**config.mk**
```make
export PLATFORM = ihp-sg13g2
export DESIGN_NAME = link_credit_arbiter
export DESIGN_NICKNAME = d
export VERILOG_FILES = /design/src/rtl/link_credit_arbiter.sv
export SDC_FILE = /design/constraint.sdc
export NUM_CORES = 1
export LEC_CHECK = 0
export ABC_AREA = 1
export BUFFER_PORTS_ARGS = -buffer_cell sg13g2_buf_2
export CORE_ASPECT_RATIO = 0.75
export CORE_MARGIN = 25
export CORE_UTILIZATION = 47
export CTS_CLUSTER_DIAMETER = 60
export DETAILED_ROUTE_END_ITERATION = 8
export HOLD_SLACK_MARGIN = 0.15
export PLACE_DENSITY_LB_ADDON = 0.08
export SETUP_SLACK_MARGIN = 0.4
export SYNTH_ARGS = -nofsm -noshare
export SYNTH_HDL_FRONTEND = slang
export SYNTH_SLANG_ARGS = --single-unit
```
**constraint.sdc**
```tcl
create_clock -name clk -period 1.7 [get_ports clk]
set_input_delay 0.17 -clock clk [delete_from_list [all_inputs] [get_ports clk]]
set_output_delay 0.17 -clock clk [all_outputs]
set_load 0.005 [all_outputs]
```
**src/rtl/link_credit_arbiter.sv**
```systemverilog
// link_credit_arbiter
//   Shares the off-chip serializer byte input between NUM_REQ requesters
//   with round-robin arbitration. No byte is issued unless the downstream
//   nibble buffer has SLOTS_PER_BYTE free slots. Slots are freed one at a
//   time by credit_ret pulses from the read side.
//
// Ports
//   clk, rst      clock (rising edge) and asynchronous active-high reset
//   enable        1 = new grants allowed
//   req_valid     per-requester byte valid
//   req_data      per-requester byte, requester i at [8i+7:8i]
//   req_ready     one-hot accept, combinational from registered state
//   link_data     byte to the serializer
//   link_valid    link_data valid
//   link_ready    serializer can take a byte
//   credit_ret    one-cycle pulse, one downstream slot freed
//   credits       current free-slot count
//   grant_id      index of the last granted requester
//   credit_stall  high while waiting for credits
//   stall_cycles  saturating count of cycles spent waiting for credits
//   credit_err    sticky, credit returned while already full
module link_credit_arbiter #(
  parameter int NUM_REQ        = 2,
  parameter int CREDITS        = 8,
  parameter int SLOTS_PER_BYTE = 2,
  parameter int CRED_W         = 4,
  parameter int STALL_W        = 16
) (
  input  logic                 clk,
  input  logic                 rst,
  input  logic                 enable,
  input  logic [NUM_REQ-1:0]   req_valid,
  input  logic [8*NUM_REQ-1:0] req_data,
  output logic [NUM_REQ-1:0]   req_ready,
  output logic [7:0]           link_data,
  output logic                 link_valid,
  input  logic                 link_ready,
  input  logic                 credit_ret,
  output logic [CRED_W-1:0]    credits,
  output logic [2:0]           grant_id,
  output logic                 credit_stall,
  output logic [STALL_W-1:0]   stall_cycles,
  output logic                 credit_err
);

  typedef enum logic [1:0] {
    IDLE        = 2'd0,
    SEND        = 2'd1,
    WAIT_CREDIT = 2'd2
  } state_t;

  localparam logic [CRED_W-1:0] CRED_MAX   = CRED_W'(CREDITS);
  localparam logic [CRED_W-1:0] CRED_SLOTS = CRED_W'(SLOTS_PER_BYTE);
  localparam logic [2:0]        LAST_RST   = 3'(NUM_REQ - 1);

  state_t     state;
  logic [2:0] last_grant;

  logic       any_req;
  logic       have_credit;
  logic       grant;
  logic       full_ret;
  logic [2:0] winner;
  logic [7:0] sel_data;

  // Credit update: reserve on grant, add one per return. A return with the
  // buffer already full (and no grant to absorb it) is dropped.
  function automatic logic [CRED_W-1:0] credit_next(
    input logic [CRED_W-1:0] cur,
    input logic              take,
    input logic              give
  );
    logic [CRED_W:0] sum;
    sum = {1'b0, cur};
    if (take) sum = sum - {1'b0, CRED_SLOTS};
    if (give) sum = sum + {{CRED_W{1'b0}}, 1'b1};
    if (give && !take && (cur == CRED_MAX)) sum = {1'b0, cur};
    return sum[CRED_W-1:0];
  endfunction

  function automatic logic [STALL_W-1:0] sat_inc(input logic [STALL_W-1:0] cnt);
    return (&cnt) ? cnt : cnt + 1'b1;
  endfunction

  assign any_req     = |req_valid;
  assign have_credit = (credits >= CRED_SLOTS);
  assign grant       = (state == IDLE) && enable && any_req && have_credit;
  assign full_ret    = credit_ret && !grant && (credits == CRED_MAX);

  // Round-robin pick: first valid above the last grant, else first valid
  // from index 0 (wrap-around).
  always_comb begin
    logic found;
    winner = '0;
    found  = 1'b0;
    for (int i = 0; i < NUM_REQ; i++) begin
      if (!found && req_valid[i] && (i > int'(last_grant))) begin
        winner = 3'(i);
        found  = 1'b1;
      end
    end
    for (int i = 0; i < NUM_REQ; i++) begin
      if (!found && req_valid[i]) begin
        winner = 3'(i);
        found  = 1'b1;
      end
    end
  end

  always_comb begin
    sel_data = '0;
    for (int i = 0; i < NUM_REQ; i++) begin
      if (winner == 3'(i)) sel_data = req_data[8*i +: 8];
    end
  end

  // Accept is held low during reset so nothing is consumed while the
  // arbiter state is being cleared.
  always_comb begin
    req_ready = '0;
    if (!rst) begin
      for (int i = 0; i < NUM_REQ; i++) begin
        req_ready[i] = grant && (winner == 3'(i));
      end
    end
  end

  always_ff @(posedge clk or posedge rst) begin
    if (rst) begin
      state        <= IDLE;
      link_valid   <= 1'b0;
      link_data    <= '0;
      credits      <= CRED_MAX;
      grant_id     <= '0;
      last_grant   <= LAST_RST;
      credit_stall <= 1'b0;
      stall_cycles <= '0;
      credit_err   <= 1'b0;
    end else begin
      credits <= credit_next(credits, grant, credit_ret);
      if (full_ret) credit_err <= 1'b1;

      case (state)
        IDLE: begin
          if (grant) begin
            link_data  <= sel_data;
            link_valid <= 1'b1;
            grant_id   <= winner;
            last_grant <= winner;
            state      <= SEND;
          end else if (enable && any_req) begin
            credit_stall <= 1'b1;
            state        <= WAIT_CREDIT;
          end
        end
        SEND: begin
          if (link_ready) begin
            link_valid <= 1'b0;
            state      <= IDLE;
          end
        end
        WAIT_CREDIT: begin
          stall_cycles <= sat_inc(stall_cycles);
          if (have_credit || !any_req || !enable) begin
            credit_stall <= 1'b0;
            state        <= IDLE;
          end
        end
        default: begin
          credit_stall <= 1'b0;
          link_valid   <= 1'b0;
          state        <= IDLE;
        end
      endcase
    end
  end

endmodule
```
==> metrics.md, run 1 <==
| Metric | Value |
|---|---|
| Hold Vio Cnt, Final | `0` |
| RSZ-0062 raised after global routing | `yes` |
| Worst-path maximum fanout | `2` |
| R2R Setup Slk | `0.17 ns` |
| Largest net degree at the start of global routing | `9` |
| Total GRT Usage | `0.05992` |
| FF+latch area | `0.001724 mm²` |
| CP endpoint kind | `register` |
| I/O pins | `59` |
| Status | `complete, no violations` |
| Max-fanout violation count | `0` |
| Global-route wire length before repair | `11760 µm` |
| DP HPWL | `5554 µm` |
| CTS Buf Count | `9` |
| Pwr/cell area | `552.0 mW/mm²` |
| Sequential share of power | `0.577` |
| Count leader, synth | `nand2_1` |
| Clock Tree Root | `buf_4` |
| Routed Antenna Nets | `0` |
| Share of cells above drive strength 1 | `0.3295` |
| Critical Path AT | `1.64 ns` |
| Hold Path Class | `in -> reg` |
| Fill cell count | `311` |
| P_int | `0.001996 W` |
| Vias in the first global route | `1877` |
| Footprint of the multi-input gates | `0.001395 mm²` |
| Largest area contributor in the netlist | `dfrbpq_1` |
| Synth-to-layout area growth | `45.38%` |
| Setup TNS | `0 ns` |
| Max frequency | `654.4 MHz` |
| Seq/Total Area, Yosys | `0.5256` |
| Remaining DRCs | `0` |
| Final WL | `7669 µm` |
| Synth top area cells | `dfrbpq_1 53%, nand2_1 10%, nand3_1 7.2%` |
| Core area | `0.006499 mm²` |
| Clock Latency Late Sink | `0.22 ns` |
| Fin crit share | `0.8989` |
| NumNets Final | `370` |
| Mapped Area | `0.003262 mm²` |
| Synth cell types | `21` |
| Routed wl Metal4 | `76 µm` |
| Die area | `0.01786 mm²` |
| Final Max Tran Viols | `0` |
| Post-synth top flop | `dfrbpq_1` |
| Iter 0 DRT Violations | `97` |
| Via density | `5.014` |
| Startpoint types | `register` |
| Slew margin rel. | `0.9132` |
| Synthesized area per cell | `15.24 µm²` |
| WL/cell | `21.79 µm` |
| Total of max-cap violations | `0` |
| Post-synthesis register bit count | `35` |
| Final setup violation count | `0` |
| Metal3 wire length | `3183 µm` |
| Worst path required time | `1.81 ns` |
| Port bufs | `56` |
| Syn Inst Count | `214` |
| Highest routing layer actually used | `Metal4` |
| Leak pwr | `142.4 nW` |
| VDD IR max | `8072 µV` |
| Synth top area share | `0.5256` |
| Final min period | `1.528 ns` |
| List of most frequent post-synthesis cells | `46 x nand2_1, 35 x dfrbpq_1, 26 x inv_1, 26 x nand3_1, 12 x nand2_2` |
| Congestion Overflow GR | `0` |
| Final antenna diode count | `0` |
| Comb pwr share | `0.264` |
| Sw Ratio | `0.2376` |
| Routed via count | `1765` |
| Num tapcells | `0` |
| CTS tree | `built` |
| Yosys Warn Count | `1` |
| Drt first pass iters | `4` |
| TritonCTS Sinks | `35` |
| Net Sw Power | `0.0006220 W` |
| H-tree depth reported by CTS | `3` |
| Num rows | `18` |
| Metal2 Wirelength | `4409 µm` |
| Clock transition at path regs | `0.04 ns` |
| GPL Wtd Cong | `0.5004` |
| Die Ht | `122.2 µm` |
| Initial antenna violation count | `0` |
| Initial Utilization | `0.5020` |
| Clock share of power | `0.159` |
| Least-Margin Pin Slew | `0.2176 ns` |
| Clk_skew | `0.005118 ns` |
| Clock Tree Buf Depth | `2` |
| WHS | `0.1588 ns` |
| Die X-Extent | `146.2 µm` |
| Critical path class | `reg -> reg` |
==> power groups by stage <==
stage	Clock (W)	Combinational, W	Sequential [W]
after global routing	0.000456	0.000775	0.00153
after CTS	0.000421	0.000671	0.00151
after floorplan	0	0.000304	0.00153
after detailed placement	0	0.000566	0.00154
final	0.000415	0.000692	0.00151
after global placement	0	0.000565	0.00153
==> cell usage in the layout (no fill, tap or decap), drive strengths merged, types with 7 or more instances in the layout <==
cell | synthesis | final
nor2 | 11 | 11
o21ai | 9 | 9
nand3 | 26 | 26
dlygate4sd3 | 0 | 17
inv | 26 | 31
nor2b | 7 | 7
dfrbpq | 35 | 35
buf | 6 | 121
nor3 | 7 | 7
a21oi | 7 | 7
nand2 | 58 | 58
xnor2 | 7 | 7
==> flip-flops by register name (all words and copies together), names as in the netlist <==
| name | cells |
|---|---|
| stall_cycles | 16 |
| link_data | 8 |
| credits | 4 |
| state | 2 |
| credit_err | 1 |
| credit_stall | 1 |
| grant_id | 1 |
| last_grant | 1 |
| link_valid | 1 |
==> metrics by stage <==
stage	std cells	power (W)	util	setup slack, ns	cell area [µm²]
after global routing	352	0.002761	0.7298	0.04487	4743
final	352	0.002618	0.7298	0.1719	4743
after floorplan	215	0.001831	-	0.02995	3275
after detailed placement	285	0.002101	0.5952	0.1200	3868
after CTS	349	0.002600	0.7102	0.2298	4616
after global placement	285	0.002096	0.5952	0.2219	3868
==> cell type report <==
class	count	share of cell area
timing repair buffer	127	0.2720
inverter	26	0.03099
tie	2	0.003060
clock buffer	11	0.03060
sequential	35	0.3634
multi-input combinational	146	0.2942
clock inverter	5	0.005738
==> path summary, 6_finish.rpt <==
path | endpoint | from | cells past startpoint
max in group asynchronous | stall_cycles[9] | rst | 4
min | credits[0] | credit_ret | 3
min reg2reg | credit_err | credit_err | 1
min in group asynchronous | last_grant[0] | rst | 2
max reg2reg | stall_cycles[3] | stall_cycles[0] | 17
max | stall_cycles[3] | stall_cycles[0] | 17
==> logic make-up (layout without fill, tap and decap cells) <==
kind of cell | Yosys count | count (layout) | share of synthesized area
AOI/OAI and AO/OA | 20 | 20 | 0.05837
xor gates and xnor gates | 11 | 11 | 0.04894
buffers and inverters | 32 | 169 | 0.06229
DFF | 35 | 35 | 0.5256
other | 1 | 2 | 0.002225
and+or+nand+nor | 115 | 115 | 0.3026
==> worst max-delay path: stages (launching register included) <==
cell,delay (ns)
dfrbpq_2,0.20
nand2_2,0.06
buf_1,0.07
buf_1,0.06
buf_1,0.06
buf_1,0.06
buf_1,0.07
buf_1,0.07
buf_1,0.07
buf_1,0.07
buf_1,0.07
buf_1,0.07
buf_1,0.06
buf_2,0.08
o21ai_1,0.12
nor2b_2,0.13
nand3_1,0.06
nand2_1,0.05
==> metal layers <==
layer,global-route usage,vias up
Metal3,0.09141,27
Metal1,-,981
Metal2,0.1577,757
Metal4,0,0
Metal5,0,-
==> repair_timing <==
item | 4_1_cts | 5_1_grt
hold buffers | 17 | 0
gates resized for setup | 13 | 27
gates cloned | 0 | 0
setup endpoints to repair | 25 | 25
endpoints found under the hold margin | 9 | 0
pin swaps | 18 | 15
setup buffers | 31 | 3
Power figures use the tool's default switching activity.
==> run 2, diff against run 1 <==
CELL_PAD_IN_SITES_DETAIL_PLACEMENT = 0   (was not set)
CELL_PAD_IN_SITES_GLOBAL_PLACEMENT = 1   (was not set)
CORE_UTILIZATION = 36   (was 47)
==> run 2 against run 1 <==
  * Sequential share of layout area grew 0.087 points
  * Worst hold slack gained 0.0062 ns
  * Non-clock buffer count grew 4
  * Clock power shrank 3%
  * Flip-flop and latch count is the same
  * Clock skew shrank 0.00064 ns
  * Routed wire length grew 1.6%
  * First-iteration DRC count shrank 44%
  * Critical path depth grew 1
  * Sequential power is essentially flat
  * Largest cell class unchanged
==> metrics.md, run 2 (synthesis results as in run 1) <==
| Metric | Value |
|---|---|
| Num tapcells | `0` |
| Metal2 Wirelength | `4411 µm` |
| FF+latch area | `0.001722 mm²` |
| Max incr delay on CP | `0.19 ns` |
| Clock Latency Late Sink | `0.23 ns` |
| Regs by FF count | `stall_cycles: 16 flops, link_data: 8 flops, credits: 4 flops` |
| Worst path required time | `1.81 ns` |
| Die Ht | `132.4 µm` |
| Reg2Reg Depth | `18` |
| Global-route wire length before repair | `12120 µm` |
| Drt first pass iters | `4` |
| Most used cell, CP | `buf_1` |
| Overall Power | `0.002600 W` |
| Routed wl Metal4 | `31 µm` |
| Clock transition at path regs | `0.04 ns` |
| Die X-Extent | `159.9 µm` |
| Synth-to-layout area growth | `44.88%` |
| Status | `complete, no violations` |
| RSZ-0062 raised after global routing | `yes` |
| I/O pins | `59` |
| Final WL | `7789 µm` |
| Commonest non-fill, non-tap cell in the layout | `buf_2` |
| Highest routing layer actually used | `Metal4` |
| CTS Buf Count | `9` |
| Largest net degree at the start of global routing | `9` |
| Clock share of power | `0.155` |
| Max frequency | `645.3 MHz` |
| Hold_sp | `req_data[9]` |
| Leak pwr | `270.1 nW` |
| DP HPWL | `5575 µm` |
| Fin crit share | `0.9115` |
| Footprint of the multi-input gates | `0.001370 mm²` |
| Largest reg by FF count | `stall_cycles` |
| Routed Antenna Nets | `0` |
| Clk_skew | `0.004479 ns` |
| Most frequent cells in the layout | `63 x buf_2, 45 x buf_1, 42 x nand2_1, 31 x dfrbpq_1, 29 x inv_1` |
| Worst-path maximum fanout | `2` |
| Layout Cells excl Fill | `354` |
| Port bufs | `56` |
| Critical path class | `reg -> reg` |
| Core area | `0.008687 mm²` |
| Least-Margin Pin Slew | `0.2289 ns` |
| Slew margin rel. | `0.9087` |
| Initial Utilization | `0.3755` |
| Vias in the first global route | `1896` |
| Total GRT Usage | `0.05115` |
| Fill cell count | `533` |
| R2R Setup Slk | `0.15 ns` |
| Die area | `0.02118 mm²` |
| P_int | `0.001976 W` |
| Net Sw Power | `0.0006234 W` |
| TritonCTS Sinks | `35` |
| Hold Path Class | `in -> reg` |
| Hold Vio Cnt, Final | `0` |
| Final min period | `1.550 ns` |
| Critical R2R Launch | `stall_cycles[1]` |
| Critical Path AT | `1.66 ns` |
| Clock Tree Root | `buf_4` |
| Critical Path, Cell by Cell | `nand2_2 -> buf_1 -> buf_1 -> buf_2 -> buf_1 -> buf_1 -> buf_1 -> buf_1 -> buf_1 -> buf_1 -> buf_1 -> buf_1 -> buf_1 -> buf_2 -> o21ai_1 -> nor2b_1 -> nand3_1 -> nand2_1` |
| Max-fanout violation count | `0` |
| Hold path endpoint | `link_data[1]` |
| Final Max Tran Viols | `0` |
| Hold path cells | `3` |
| Num rows | `21` |
| Pwr/cell area | `550.0 mW/mm²` |
| Remaining DRCs | `0` |
| Placed cells | `284` |
| Routed via count | `1741` |
| Final antenna diode count | `0` |
| Worst setup path startpoint | `stall_cycles[1]` |
| Comb pwr share | `0.265` |
| Metal3 wire length | `3346 µm` |
| Initial antenna violation count | `0` |
| Startpoint types | `register` |
| CTS tree | `built` |
| Sequential share of power | `0.581` |
| Congestion Overflow GR | `0` |
| Final setup violation count | `0` |
| GPL Wtd Cong | `0.5133` |
| VDD IR max | `6787 µV` |
| WL/cell | `22.00 µm` |
| H-tree depth reported by CTS | `3` |
| NumNets Final | `374` |
| Total of max-cap violations | `0` |
| Slowest CP cell | `dfrbpq_2` |
| Setup TNS | `0 ns` |
| Max FFs per register | `16` |
| Sw Ratio | `0.2398` |
| CP endpoint kind | `register` |
| Via density | `4.918` |
| Clock Tree Buf Depth | `2` |
| Share of cells above drive strength 1 | `0.3023` |
| Worst r2r dst | `stall_cycles[3]` |
| Iter 0 DRT Violations | `54` |
run 2: changes by cell type in the layout (fill, tap and decap cells not counted), sizes merged:
cell,change
buf,+2
run 2: stage by stage:
step / worst slack, ns / hold slack, ns / cell area [µm²] / utilization
2_1_floorplan: 0.02995 / 0.2709 / 3275 / -
3_3_place_gp: 0.1932 / 0.2748 / 3877 / 0.4463
3_5_place_dp: 0.1341 / 0.2735 / 3877 / 0.4463
4_1_cts: 0.2406 / 0.1532 / 4623 / 0.5322
5_1_grt: 0.03236 / 0.1574 / 4727 / 0.5441
6_report: 0.1504 / 0.1650 / 4727 / 0.5441
run 2: how the worst max path moves through the flow:
stage	slack [ns]	depth (start not counted)	endpoint
CTS	0.24	16	stall_cycles[8]
global placement	0.19	11	stall_cycles[6]
global route	0.03	18	stall_cycles[3]
floorplan	0.03	11	stall_cycles[4]
detailed placement	0.13	11	stall_cycles[2]
finish	0.15	18	stall_cycles[3]
run 2: repair_timing:
action                                 4_1_cts  5_1_grt
pin swaps                                   19       14
resized for setup                           10       15
endpoints found under the hold margin       10        0
hold buffers                                17        0
setup buffers                               34        5
setup endpoints to repair                   24       28
run 2: cell type report:
cell class	count	share of cell area
flip-flops and latches	35	0.3643
multi-input cells	146	0.2898
repair buffers	131	0.2787
inverters	26	0.03071
clock buffers	9	0.02764
clock inverters	5	0.005758
tie cells	2	0.003071
run 2: metal layers:
| layer | global-route usage | vias up |
|---|---|---|
| Metal1 | - | 986 |
| Metal2 | 0.1299 | 743 |
| Metal3 | 0.08063 | 12 |
| Metal4 | 0 | 0 |
| Metal5 | 0 | - |
run 2: critical path, delay by kind of cell, from the launching register on:
| kind | cells | cell delay, ns |
|---|---|---|
| compound gates | 1 | 0.08 |
| buf+inv | 13 | 0.86 |
| simple gates | 4 | 0.29 |
| flops | 1 | 0.19 |
run 2: power by group through the flow:
| stage | clock, W | sequential (W) | combinational (W) |
|---|---|---|---|
| after floorplan | 0 | 0.00153 | 0.000304 |
| after global placement | 0 | 0.00153 | 0.000580 |
| after detailed placement | 0 | 0.00154 | 0.000575 |
| after CTS | 0.000411 | 0.00151 | 0.000683 |
| after global routing | 0.000440 | 0.00153 | 0.000775 |
| final | 0.000402 | 0.00151 | 0.000688 |
==> run 3, diff against run 2 <==
MAX_ROUTING_LAYER = Metal4   (was not set)
==> run 3 against run 2 <==
  * Global-route usage up 2.0 points
  * Clock skew barely moved
  * Setup slack gained 0.0072 ns
  * Critical path type unchanged
==> metrics.md, run 3 (synthesis results as in run 1) <==
| Metric | Value |
|---|---|
| Iter 0 DRT Violations | `69` |
| Clock transition at path regs | `0.04 ns` |
| Num rows | `21` |
| Most frequent cells in the layout | `63 x buf_2, 45 x buf_1, 42 x nand2_1, 30 x dfrbpq_1, 27 x inv_1` |
| Layout Cells excl Fill | `354` |
| Placed cells | `284` |
| Metal2 Wirelength | `4391 µm` |
| Largest reg by FF count | `stall_cycles` |
| NumNets Final | `374` |
| TritonCTS Sinks | `35` |
| RSZ-0062 raised after global routing | `yes` |
| GPL Wtd Cong | `0.6356` |
| Post-DP Area | `0.003877 mm²` |
| Final setup violation count | `0` |
| Least-Margin Pin Slew | `0.2325 ns` |
| Fin crit share | `0.9073` |
| CTS Buf Count | `9` |
| Via density | `4.946` |
| Hold Vio Cnt, Final | `0` |
| Max FFs per register | `16` |
| Routed wl Metal4 | `39 µm` |
| Setup TNS | `0 ns` |
| Final Max Tran Viols | `0` |
| Final min period | `1.542 ns` |
| FF+latch area | `0.001724 mm²` |
| Total GRT Usage | `0.07098` |
| Core area | `0.008687 mm²` |
| Status | `complete, no violations` |
| Worst-path maximum fanout | `2` |
| Synth-to-layout area growth | `45.38%` |
| Total of max-cap violations | `0` |
| Clock Latency Late Sink | `0.23 ns` |
| Startpoint types | `register` |
| H-tree depth reported by CTS | `3` |
| Port bufs | `56` |
| Die area | `0.02118 mm²` |
| Worst path required time | `1.81 ns` |
| Worst slack, placed | `0.1341 ns` |
| Initial antenna violation count | `0` |
| Routed via count | `1751` |
| Footprint of the multi-input gates | `0.001381 mm²` |
| Fill cell count | `534` |
| Critical Path AT | `1.65 ns` |
| Final WL | `7819 µm` |
| Worst r2r dst | `stall_cycles[8]` |
| Regs by FF count | `stall_cycles: 16 flops, link_data: 8 flops, credits: 4 flops` |
| Num tapcells | `0` |
| Share of cells above drive strength 1 | `0.3192` |
| CP endpoint kind | `register` |
| Critical path class | `reg -> reg` |
| VDD IR max | `7625 µV` |
| Global-route wire length before repair | `12140 µm` |
| Metal3 wire length | `3388 µm` |
| Routed Antenna Nets | `0` |
| I/O pins | `59` |
| Leak pwr | `269.0 nW` |
| Pwr/cell area | `550.7 mW/mm²` |
| DP HPWL | `5575 µm` |
| Max-fanout violation count | `0` |
| CTS tree | `built` |
| Clock Tree Root | `buf_4` |
| WL/cell | `22.09 µm` |
| Worst setup path startpoint | `stall_cycles[1]` |
| R2R Setup Slk | `0.16 ns` |
| Critical R2R Launch | `stall_cycles[1]` |
| Largest net degree at the start of global routing | `9` |
| Commonest non-fill, non-tap cell in the layout | `buf_2` |
| Remaining DRCs | `0` |
| Highest routing layer actually used | `Metal4` |
| Die Ht | `132.4 µm` |
| Die X-Extent | `159.9 µm` |
| Hold Path Class | `in -> reg` |
| Vias in the first global route | `1914` |
| Setup ws final | `0.1576 ns` |
| Final instance area | `0.004743 mm²` |
| Final antenna diode count | `0` |
| Congestion Overflow GR | `0` |
| Initial Utilization | `0.3755` |
| Clk_skew | `0.004045 ns` |
| Max frequency | `648.4 MHz` |
| Crit path to | `stall_cycles[8]` |
| Slew margin rel. | `0.9073` |
| Drt first pass iters | `4` |
| Clock Tree Buf Depth | `2` |
| Reg2Reg Depth | `16` |
| WHS | `0.1642 ns` |
-- run 3: repair_timing --
| action | CTS | global route |
|---|---|---|
| setup buffers | 34 | 5 |
| pin swaps | 19 | 14 |
| cloned | 0 | 0 |
| gates resized for setup | 10 | 21 |
| hold buffers | 17 | 0 |
| endpoints found under the hold margin | 10 | 0 |
| endpoints found under the setup margin | 24 | 28 |
-- run 3: how the worst min path moves through the flow --
| stage | endpoint | from | depth (start not counted) | slack (ns) |
|---|---|---|---|---|
| after floorplan | credit_err | credit_err | 1 | 0.27 |
| after global placement | credit_err | credit_err | 1 | 0.27 |
| after detailed placement | credit_err | credit_err | 1 | 0.27 |
| after CTS | link_data[1] | req_data[9] | 3 | 0.15 |
| after global routing | link_data[1] | req_data[9] | 3 | 0.16 |
| final | link_data[1] | req_data[9] | 3 | 0.16 |
-- run 3: report_power, final --
group / switching, W / internal, W
sequential: 0.0000835 / 0.00143
clock: 0.000199 / 0.000203
combinational: 0.000346 / 0.000349
-- run 3: area by class of cell --
cell class | instances | share of cell area
Clock inverter | 5 | 0.005738
Inverter | 26 | 0.03137
Timing Repair Buffer | 131 | 0.2777
Multi-Input combinational cell | 146 | 0.2911
Tie cell | 2 | 0.003060
Clock buffer | 9 | 0.02754
Sequential cell | 35 | 0.3634
-- run 3: stage by stage --
step / util / power (W)
after floorplan: - / 0.001831
after global placement: 0.4463 / 0.002112
after detailed placement: 0.4463 / 0.002112
after CTS: 0.5322 / 0.002603
after global routing: 0.5459 / 0.002755
final: 0.5459 / 0.002612
-- run 3: layer usage --
layer | track usage | up-vias
Metal4 | 0 | 0
Metal5 | - | -
Metal1 | - | 985
Metal2 | 0.1293 | 756
Metal3 | 0.08063 | 10
-- run 3: critical path, cell delays in order (launching register included) --
cell and delay [ns]:
dfrbpq_2 0.19, nand2_2 0.06, nor3_2 0.10, nand4_1 0.10, buf_2 0.11, buf_1 0.07, buf_1 0.07, buf_1 0.07
buf_1 0.06, buf_1 0.07, buf_1 0.07, buf_1 0.06, buf_2 0.07, o21ai_1 0.08, nor2b_2 0.12, nand3_1 0.07
nand2_1 0.05
